--- src/rtl/wtr_arbiter_pkg.sv ---
// Shared processor definitions for the write-to-register path.
// Latency: n/a (types and constants only).
// Backpressure: n/a.
package wtr_arbiter_pkg;

  // Register select width and the highest legal select code (valid 1..WB_NUM_REGS).
  localparam int WB_SEL_W    = 5;
  localparam int WB_NUM_REGS = 14;
  localparam int WB_DATA_W   = 16;

  // Requester identities, also used as the last-grant flag encoding.
  typedef enum logic {
    REQ_ALU = 1'b0,
    REQ_MEM = 1'b1
  } req_id_e;

endpackage

--- src/rtl/wtr_arbiter.sv ---
// Round-robin arbiter merging ALU and memory-load write-backs onto one register-bank write port.
// Latency: ack is combinational in the request cycle; WTR_en/sel_err/WTR_sel/wtr_data appear one cycle later.
// Backpressure: wtr_stall (or reset) withholds every ack; requesters hold sel/data until acked.
//
// Ports:
//   clk, rst_n                     clock, asynchronous active-low reset
//   alu_req/alu_sel/alu_data       ALU write-back request, alu_ack consumes it
//   mem_req/mem_sel/mem_data       memory write-back request, mem_ack consumes it
//   wtr_stall                      blocks all grants while high
//   WTR_sel/WTR_en/wtr_data        registered write to the register bank
//   sel_err                        one-cycle pulse when a consumed request had an illegal select
module wtr_arbiter
  import wtr_arbiter_pkg::*;
#(
  parameter int DATA_W   = WB_DATA_W,
  parameter int SEL_W    = WB_SEL_W,
  parameter int NUM_REGS = WB_NUM_REGS
) (
  input  logic              clk,
  input  logic              rst_n,
  input  logic              alu_req,
  input  logic [SEL_W-1:0]  alu_sel,
  input  logic [DATA_W-1:0] alu_data,
  output logic              alu_ack,
  input  logic              mem_req,
  input  logic [SEL_W-1:0]  mem_sel,
  input  logic [DATA_W-1:0] mem_data,
  output logic              mem_ack,
  input  logic              wtr_stall,
  output logic [SEL_W-1:0]  WTR_sel,
  output logic              WTR_en,
  output logic [DATA_W-1:0] wtr_data,
  output logic              sel_err
);

  localparam logic [SEL_W-1:0] MAX_SEL = SEL_W'(NUM_REGS);

  req_id_e           last_q, last_d;
  logic              en_q, en_d;
  logic              err_q, err_d;
  logic [SEL_W-1:0]  sel_q, sel_d;
  logic [DATA_W-1:0] data_q, data_d;

  logic              grant_alu, grant_mem;
  logic [SEL_W-1:0]  win_sel;
  logic [DATA_W-1:0] win_data;
  logic              win_valid;

  // Grant decision. rst_n is included so that no request is consumed while
  // reset is asserted; the requester must present it again afterwards.
  always_comb begin
    grant_alu = 1'b0;
    grant_mem = 1'b0;
    if (rst_n && !wtr_stall) begin
      if (alu_req && mem_req) begin
        // Contention: the side that did not win last time goes now.
        if (last_q == REQ_MEM) grant_alu = 1'b1;
        else                   grant_mem = 1'b1;
      end else if (alu_req) begin
        grant_alu = 1'b1;
      end else if (mem_req) begin
        grant_mem = 1'b1;
      end
    end
  end

  assign alu_ack = grant_alu;
  assign mem_ack = grant_mem;

  assign win_sel   = grant_mem ? mem_sel  : alu_sel;
  assign win_data  = grant_mem ? mem_data : alu_data;
  assign win_valid = (win_sel != '0) && (win_sel <= MAX_SEL);

  always_comb begin
    last_d = last_q;
    en_d   = 1'b0;
    err_d  = 1'b0;
    sel_d  = sel_q;
    data_d = data_q;
    if (grant_alu || grant_mem) begin
      last_d = grant_mem ? REQ_MEM : REQ_ALU;
      if (win_valid) begin
        en_d   = 1'b1;
        sel_d  = win_sel;
        data_d = win_data;
      end else begin
        // Illegal target: the request is still consumed, but the bus holds.
        err_d  = 1'b1;
      end
    end
  end

  always_ff @(posedge clk or negedge rst_n) begin
    if (!rst_n) begin
      last_q <= REQ_MEM;
      en_q   <= 1'b0;
      err_q  <= 1'b0;
      sel_q  <= '0;
      data_q <= '0;
    end else begin
      last_q <= last_d;
      en_q   <= en_d;
      err_q  <= err_d;
      sel_q  <= sel_d;
      data_q <= data_d;
    end
  end

  assign WTR_en   = en_q;
  assign sel_err  = err_q;
  assign WTR_sel  = sel_q;
  assign wtr_data = data_q;

endmodule

--- config.mk ---
export PLATFORM = asap7
export DESIGN_NAME = wtr_arbiter
export DESIGN_NICKNAME = d
export VERILOG_FILES = /design/src/rtl/wtr_arbiter_pkg.sv /design/src/rtl/wtr_arbiter.sv
export SDC_FILE = /design/constraint.sdc
export NUM_CORES = 1
export LEC_CHECK = 0
export BUFFER_PORTS_ARGS = -buffer_cell BUFx2_ASAP7_75t_R
export CAP_MARGIN = 25
export CORE_MARGIN = 1
export CORE_UTILIZATION = 40
export CORNER = BC
export DETAILED_ROUTE_END_ITERATION = 8
export PLACE_DENSITY = 0.72
export SLEW_MARGIN = 20
export SYNTH_ARGS = -nofsm -noshare
export SYNTH_HDL_FRONTEND = slang
export SYNTH_SLANG_ARGS = --single-unit
--- constraint.sdc ---
# times in ps, capacitances in fF
create_clock -name clk -period 190 [get_ports clk]
set_clock_uncertainty 5 [all_clocks]
set_input_delay 28.5 -clock clk [delete_from_list [all_inputs] [get_ports clk]]
set_output_delay 28.5 -clock clk [all_outputs]
set_load 2 [all_outputs]
==> results.sh, run 1 <==
export IMPL_layout_drive_gt1_share_pct=44.7
export IMPL_finalNetCount=324
export IMPL_synth_seq_cells=24
export IMPL_dr_total_vias=1921
export IMPL_io_buffers=71
export IMPL_multi_input_area_sq_um=9.80
export IMPL_die_width_um=9.30
export IMPL_cts_buffer_depth=2
export IMPL_p_leak_uw=0.0154
export IMPL_crit_required_ps=208
export IMPL_cts_sinks=24
export IMPL_clk_latency_ps=35
export IMPL_grt_first_pass_wirelength_um=817
export IMPL_critPathMaxFanout=7
export IMPL_nFillCells=317
export IMPL_status="finished, violations left"
export IMPL_htreeDepth=1
export IMPL_drtIter0Drc=26
export IMPL_rows=26
export IMPL_setup_violations=23
export IMPL_slowest_stage="DFFASRHQNx1"
export IMPL_rsz0062_at_grt="yes"
export IMPL_final_common_cell="BUFx2"
export IMPL_arrival_ps=225
export IMPL_start_util_pct=41.9
export IMPL_seq_area_frac_synth_pct=42.7
export IMPL_grtUsageTotal_pct=7.42
export IMPL_violations="setup timing"
export IMPL_hold_buffers=0
export IMPL_routed_wl_um=517
export IMPL_synthCells=172
export IMPL_vias_per_cell=5.87
export IMPL_first_global_vias=1903
export IMPL_slew_violations=0
export IMPL_final_cell_mix="BUFx2, AO21x1, INVx1, DFFASRHQNx1, TIEHIx1"
export IMPL_cp_start_kind="flop"
export IMPL_wl_per_cell_um=1.58
export IMPL_drt_pass1_iterations=2
export IMPL_seq_area_sq_um=9.10
export IMPL_cts_made_buffers=3
export IMPL_critPathKind="reg2reg"
export IMPL_gp_congestion=0.522
export IMPL_yosys_warnings=1
export IMPL_n_antenna_cell=0
export IMPL_syn_avg_cell_area_sq_um=0.124
export IMPL_fmax_mhz=4840
export IMPL_final_antenna_net_count=0
export IMPL_finalCritPeriodShare_pct=109
export IMPL_netlist_area_sq_um=21.3
export IMPL_relSlewSlack_pct=81.9
export IMPL_dieArea_sq_um=86.4
export IMPL_core_sq_um=50.8
export IMPL_power_density_nw_per_um2=20100
export IMPL_fin_area_sq_um=30.4
export IMPL_cp_cell_sequence="BUFx3, INVx2, AO211x2, OR3x1, AND4x2, BUFx6f, AO21x1, OA21x2"
export IMPL_min_path_type="in2reg"
export IMPL_hpwl_um=411
export IMPL_area_delta_synth_final_pct=42.6
export IMPL_die_height_um=9.30
export IMPL_cp_end_kind="flop"
export IMPL_clk_pin_slew_worst_paths_ps=29
export IMPL_yosys_cell_types_count=18
export IMPL_grt_max_degree=25
export IMPL_placed_area_sq_um=29.6
export IMPL_timing_hold_ws_ps=1.75
export IMPL_final_hold_violation_count=0
export IMPL_drc=0
export IMPL_max_stage_delay_ps=47
export IMPL_max_cap_violations=0
export IMPL_ir_drop_mv=3.76
export IMPL_clock_root_buffer="BUFx2"
export IMPL_final_min_clock_period_ps=207
export IMPL_grt_ovfl_total=0
export IMPL_worst_slack_ps=-16.7
export IMPL_ios=72
export IMPL_tightest_slew_ps=57.9
export IMPL_cts_tree="built"
## where the power goes
group / internal [uW] / switching [uW]
combinational: 161 / 133
clock: 21.8 / 54.6
sequential: 229 / 12.7
## worst paths after layout
path	from	end	slack (ps)	cells after the start
min in group asynchronous	rst_n	sel_err	2	2
setup reg to reg	last_q	wtr_data[11]	-17	8
setup / recovery	last_q	wtr_data[11]	-17	8
max in group asynchronous	rst_n	last_q	148	2
hold reg to reg	WTR_sel[4]	WTR_sel[4]	44	2
hold / removal	alu_sel[4]	sel_err	2	3
## registers in the layout, indices dropped and copies added, names as in the netlist
register	cells
WTR_sel	5
wtr_data	16
sel_err	1
last_q	1
WTR_en	1
## layout make-up
cell class              count  area share [%]
multi-input cells         102            32.3
inverters                  31            4.56
tie cells                  24            3.46
flip-flops and latches     24            30.0
well taps                  52            4.99
clock buffers               3           0.720
repair buffers             91            24.1
## kinds of logic (layout without fill, tap and decap cells)
family | Yosys count | in the layout | share of synthesized area (%)
AOI/OAI and AO/OA | 70 | 70 | 32.2
DFF | 24 | 24 | 42.7
buffers and inverters | 45 | 125 | 11.2
and+or+nand+nor | 32 | 32 | 13.8
other | 1 | 24 | 0.205
## cells in the mapped netlist
cell type / count / area share [%]
AO21x1: 41 / 17
NAND2x2: 1 / 0.68
AND3x1: 21 / 8.6
AND2x2: 2 / 0.82
AO211x2: 1 / 1.1
OR3x1: 2 / 0.82
AND4x1: 3 / 1.4
DFFASRHQNx1: 24 / 43
NAND2x1: 1 / 0.41
OAI21x1: 3 / 1.6
AOI211x1: 1 / 0.82
OA211x2: 2 / 1.1
AOI21x1: 2 / 1.1
BUFx2: 14 / 4.8
OA21x2: 20 / 9.6
INVx1: 31 / 6.4
TIEHIx1: 1 / 0.21
OR4x1: 2 / 0.96
## timing repair
action / 4_1_cts / 5_1_grt
setup buffers: 1 / 1
setup endpoints to repair: 23 / 23
cloned: 2 / 0
gates resized for setup: 7 / 2
pin swaps: 1 / 1
## metal layers
| metal | global-route usage [%] | up-vias | wire (um) |
|---|---|---|---|
| M1 | - | 759 | - |
| M2 | 14.8 | 986 | 174 |
| M3 | 14.4 | 122 | 240 |
| M4 | 1.50 | 54 | 40 |
| M5 | 5.73 | 0 | 62 |
| M6 | 0 | 0 | 0 |
| M7 | 0 | - | 0 |
## per-stage QoR
stage / utilization, % / setup TNS, ps / cells / setup WS (ps) / power [uW]
after floorplan: - / -22.4 / 195 / -1.47 / 434
after global placement: 58.3 / -101 / 320 / -5.50 / 530
final: 59.8 / -328 / 327 / -16.7 / 611
after detailed placement: 58.3 / -146 / 320 / -8.18 / 533
after global routing: 59.8 / -418 / 327 / -20.1 / 633
after CTS: 59.6 / -290 / 326 / -14.5 / 611
## critical path, delay by kind of cell, from the launching register on
family | cells | cell delay, ps
DFF | 1 | 47
and+or+nand+nor | 2 | 47
AOI/OAI and AO/OA | 3 | 52
buffers and inverters | 3 | 41
No activity file was read; power rests on OpenSTA's default activity.
==> inputs of run 2 (changes only) <==
CORE_ASPECT_RATIO = 0.75   (was not set)
GPL_ROUTABILITY_DRIVEN = 0   (was not set)
==> run 2 against run 1 <==
Against the previous run: the run still ends with setup timing unresolved; highest routed layer unchanged; total power is 2.4% higher; flip-flop and latch count stayed put; utilization down 0.66 points; largest cell class unchanged; sequential share of layout area shrank 0.36 points; global-route usage rose by 0.41 points; register-to-register slack barely moved; worst hold slack gained 7.0 ps; via count rose by 4.2%.
==> results.sh, run 2 (synthesis results as in run 1) <==
export IMPL_cts_sinks=24
export IMPL_finalCritPeriodShare_pct=109
export IMPL_r2r_end="WTR_sel[3]"
export IMPL_dp_cells=316
export IMPL_die_width_um=10.4
export IMPL_dr_total_vias=2002
export IMPL_final_hold_violation_count=0
export IMPL_critPathKind="reg2reg"
export IMPL_grtUsageTotal_pct=7.82
export IMPL_die_height_um=8.32
export IMPL_tightest_slew_ps=34.2
export IMPL_crit_start="last_q"
export IMPL_clock_root_buffer="BUFx2"
export IMPL_setup_violations=23
export IMPL_internal_power_uw=417
export IMPL_finalNetCount=328
export IMPL_max_cap_violations=0
export IMPL_cts_made_buffers=3
export IMPL_p_leak_uw=0.0159
export IMPL_drtIter0Drc=37
export IMPL_final_min_clock_period_ps=207
export IMPL_cts_tree="built"
export IMPL_core_sq_um=52.0
export IMPL_final_cell_mix="BUFx2, AO21x1, INVx1, DFFASRHQNx1, TIEHIx1"
export IMPL_comb_power_share_pct=47.4
export IMPL_final_common_cell="BUFx2"
export IMPL_violations="setup timing"
export IMPL_start_util_pct=41.0
export IMPL_fin_cells=326
export IMPL_power_density_nw_per_um2=20400
export IMPL_routed_wl_um=544
export IMPL_final_antenna_net_count=0
export IMPL_wl_m4_um=53
export IMPL_drc=0
export IMPL_wl_m3_um=241
export IMPL_cp_endpoint="WTR_sel[3]"
export IMPL_dieArea_sq_um=86.7
export IMPL_n_antenna_cell=0
export IMPL_first_global_vias=1989
export IMPL_cts_buffer_depth=2
export IMPL_switchingPower_uw=209
export IMPL_wl_per_cell_um=1.67
export IMPL_power_share_clock_pct=13.9
export IMPL_relSlewSlack_pct=89.3
export IMPL_critPathMaxFanout=7
export IMPL_area_delta_synth_final_pct=44.3
export IMPL_grt_max_degree=21
export IMPL_vias_per_cell=6.14
export IMPL_hpwl_um=420
export IMPL_multi_input_area_sq_um=9.80
export IMPL_grt_ovfl_total=0
export IMPL_io_buffers=71
export IMPL_drt_pass1_iterations=2
export IMPL_rsz0062_at_grt="yes"
export IMPL_min_path_type="in2async"
export IMPL_clk_latency_ps=37
export IMPL_htreeDepth=1
export IMPL_switching_share_pct=33.4
export IMPL_rows=23
export IMPL_arrival_ps=229
export IMPL_post_route_util_pct=59.1
export IMPL_r2r_start="last_q"
export IMPL_ios=72
export IMPL_pwr_share_seq_pct=38.7
export IMPL_seq_area_sq_um=9.10
export IMPL_ir_drop_mv=7.16
export IMPL_grt_first_pass_wirelength_um=862
export IMPL_cp_start_kind="flop"
export IMPL_largest_register_ffs=16
export IMPL_worst_slack_ps=-17.3
export IMPL_routedLengthm2_um=182
export IMPL_nFillCells=303
export IMPL_slew_violations=0
export IMPL_clk_pin_slew_worst_paths_ps=32
export IMPL_reg2reg_setup_slack_ps=-17
export IMPL_status="finished, violations left"
export IMPL_r2r_cells=8
export IMPL_cp_end_kind="flop"
export IMPL_layout_drive_gt1_share_pct=45.7
export IMPL_fmax_mhz=4820
export IMPL_crit_required_ps=211
run 2: repair_timing:
item                       4_1_cts  5_1_grt
gates cloned                     2        0
setup endpoints to repair       23       24
gates resized for setup          9        3
setup buffers                    1        1
hold buffers                     2        0
hold endpoints to repair        16        0
pin swaps                        1        1
run 2: how the worst min path moves through the flow:
stage	startpoint	endpoint	slack (ps)	cells after the start
floorplan	rst_n	last_q	-2	0
global placement	alu_sel[4]	sel_err	42	3
detailed placement	alu_sel[4]	sel_err	42	3
CTS	rst_n	WTR_sel[1]	9	3
global route	alu_data[15]	wtr_data[15]	8	3
finish	rst_n	wtr_data[14]	9	3
run 2: per-stage QoR:
stage / instance area [sq um] / total power, uW / setup slack, ps / hold slack, ps / setup TNS [ps]
after detailed placement: 29.7 / 534 / -5.51 / 42.2 / -93.9
final: 30.7 / 626 / -17.3 / 8.78 / -344
after CTS: 30.6 / 625 / -16.1 / 9.03 / -322
after global placement: 29.7 / 532 / -4.22 / 41.7 / -72.0
after floorplan: 22.4 / 434 / -1.47 / -2.29 / -22.4
after global routing: 30.7 / 648 / -23.2 / 7.51 / -475
run 2: final cells by class:
class / instances / area share (%)
clock buffer: 3 / 0.712
clock inverter: 1 / 0.237
inverter: 31 / 4.51
multi-input combinational: 102 / 31.9
sequential: 24 / 29.6
tap: 46 / 4.36
tie: 24 / 3.42
timing repair buffer: 95 / 25.3
run 2: layer usage:
metal,share of wire (%),global-route usage [%],up-vias
M2,33,15.2,1027
M6,0,0,0
M1,-,-,768
M5,12,5.68,0
M3,44,14.8,148
M7,0,0,-
M4,9.7,3.06,59
run 2: worst max-delay path: stages (launching register included):
cell and delay [ps]:
DFFASRHQNx1 48, BUFx3 18, INVx2 6, AO211x2 23, OR3x1 13, AND4x2 34
BUFx6f 18, AO21x1 14, OA21x2 16
run 2: power groups by stage:
stage / Clock, uW / Combinational (uW) / Sequential [uW]
global route: 94.5 / 310 / 244
detailed placement: 0 / 286 / 248
finish: 86.9 / 297 / 242
floorplan: 0 / 186 / 247
CTS: 88.2 / 295 / 242
global placement: 0 / 285 / 248
==> inputs of run 3 (changes only) <==
==> constraint.sdc (replaced) <==
# times in ps, capacitances in fF
create_clock -name clk -period 190 [get_ports clk]
set_clock_uncertainty 5 [all_clocks]
set_input_delay 19 -clock clk [delete_from_list [all_inputs] [get_ports clk]]
set_output_delay 19 -clock clk [all_outputs]
set_load 2 [all_outputs]
==> run 3 against run 2 <==
Against the previous run: worst hold slack lost 7.4 ps; combinational power shrank 3%; sequential power is essentially flat; register-to-register slack gained 9.9 ps; clock power shrank 2%; fmax grew 5.0%; final cell count grew 0.61%; final area shrank 0.95%; the flow still finishes with violations (setup timing); setup slack gained 9.9 ps; non-clock buffer count grew 2.
==> results.sh, run 3 (synthesis results as in run 1) <==
export IMPL_status="finished, violations left"
export IMPL_violations="setup timing"
export IMPL_nFillCells=322
export IMPL_tightest_slew_ps=52.5
export IMPL_cts_buffer_depth=2
export IMPL_vias_per_cell=6.01
export IMPL_die_width_um=10.4
export IMPL_final_cell_mix="BUFx2, AO21x1, INVx1, DFFASRHQNx1, TIEHIx1"
export IMPL_relSlewSlack_pct=83.6
export IMPL_final_antenna_net_count=0
export IMPL_ir_drop_mv=7.99
export IMPL_crit_required_ps=210
export IMPL_grt_first_pass_wirelength_um=826
export IMPL_setup_violations=22
export IMPL_cts_sinks=24
export IMPL_switching_share_pct=33.2
export IMPL_multi_input_area_sq_um=9.80
export IMPL_arrival_ps=218
export IMPL_dp_slack_ps=-2.75
export IMPL_drc=0
export IMPL_final_common_cell="BUFx2"
export IMPL_power_density_nw_per_um2=20200
export IMPL_dieArea_sq_um=86.7
export IMPL_wl_m3_um=223
export IMPL_area_delta_synth_final_pct=42.9
export IMPL_cp_start_kind="flop"
export IMPL_clock_root_buffer="BUFx2"
export IMPL_io_buffers=71
export IMPL_critPathKind="reg2reg"
export IMPL_die_height_um=8.32
export IMPL_pwr_share_seq_pct=39.4
export IMPL_fin_cells=328
export IMPL_cp_end_kind="flop"
export IMPL_placed_area_sq_um=29.2
export IMPL_cts_made_buffers=3
export IMPL_grtUsageTotal_pct=7.57
export IMPL_first_global_vias=1930
export IMPL_clk_pin_slew_worst_paths_ps=31
export IMPL_grt_ovfl_total=0
export IMPL_finalCritPeriodShare_pct=104
export IMPL_fmax_mhz=5060
export IMPL_min_path_type="in2reg"
export IMPL_fin_area_sq_um=30.4
export IMPL_max_cap_violations=0
export IMPL_wl_per_cell_um=1.60
export IMPL_routed_wl_um=525
export IMPL_htreeDepth=1
export IMPL_slew_violations=0
export IMPL_start_util_pct=41.0
export IMPL_worst_slack_ps=-7.50
export IMPL_internal_power_uw=410
export IMPL_final_min_clock_period_ps=197
export IMPL_critPathMaxFanout=11
export IMPL_dr_total_vias=1970
export IMPL_final_hold_violation_count=0
export IMPL_clk_latency_ps=37
export IMPL_finalPower_uw=614
export IMPL_rows=23
export IMPL_ios=72
export IMPL_routedLengthm2_um=172
export IMPL_largest_register_ffs=16
export IMPL_switchingPower_uw=204
export IMPL_layout_drive_gt1_share_pct=45.7
export IMPL_cts_tree="built"
export IMPL_power_share_clock_pct=13.9
export IMPL_comb_power_share_pct=46.7
export IMPL_p_leak_uw=0.0153
export IMPL_wl_m4_um=59
export IMPL_grt_max_degree=24
export IMPL_dp_cells=313
export IMPL_tns_ps=-122
export IMPL_core_sq_um=52.0
export IMPL_hpwl_um=411
export IMPL_drt_pass1_iterations=4
export IMPL_drtIter0Drc=46
export IMPL_finalNetCount=330
export IMPL_seq_area_sq_um=9.10
export IMPL_n_antenna_cell=0
export IMPL_rsz0062_at_grt="yes"
[run 3: final cells by class]
type	count	area share (%)
Clock buffer	3	0.718
Clock inverter	1	0.239
Inverter	31	4.50
Multi-Input combinational cell	102	32.2
Sequential cell	24	29.9
Tap cell	46	4.41
Tie cell	24	3.45
Timing Repair Buffer	97	24.6
[run 3: worst max-delay path, cell delays in order, from the launching register on]
cell and delay (ps):
DFFASRHQNx1 50, OA211x2 34, NAND2x2 15, AOI211x1 22, NAND2x1 22, BUFx6f 19, OA21x2 17
[run 3: repair_timing]
action	4_1_cts	5_1_grt
pin swaps	8	0
gates resized for setup	5	0
hold buffers	4	5
gates cloned	1	0
setup buffers	1	0
endpoints found under the hold margin	25	5
setup endpoints to repair	22	23
[run 3: per-layer routing]
| layer | track usage, % | up-vias | share of wire [%] |
|---|---|---|---|
| M2 | 14.9 | 990 | 33 |
| M6 | 0 | 0 | 0 |
| M5 | 5.88 | 0 | 13 |
| M4 | 2.88 | 56 | 11 |
| M3 | 14.0 | 152 | 42 |
| M1 | - | 772 | - |
| M7 | 0 | - | 0 |
[run 3: power by group through the flow]
stage | combinational [uW] | clock, uW | sequential [uW]
2_1_floorplan | 186 | 0 | 247
4_1_cts | 287 | 87.5 | 242
3_3_place_gp | 280 | 0 | 247
3_5_place_dp | 282 | 0 | 248
5_1_grt | 301 | 91.5 | 244
6_report | 287 | 85.4 | 242
[run 3: final timing paths]
check | startpoint | to | slack [ps] | cells past startpoint
min in group asynchronous | rst_n | last_q | 4 | 4
min | alu_data[4] | wtr_data[4] | 1 | 3
max in group asynchronous | rst_n | wtr_data[9] | 145 | 4
max reg2reg | last_q | WTR_sel[0] | -7 | 6
min reg2reg | WTR_sel[4] | WTR_sel[4] | 44 | 2
max | last_q | WTR_sel[0] | -7 | 6
[run 3: metrics by stage]
step	utilization, %	hold slack [ps]
floorplan	-	-11.8
global placement	56.2	13.7
detailed placement	56.2	14.0
CTS	57.9	-8.52
global route	58.6	0.0223
finish	58.6	1.38
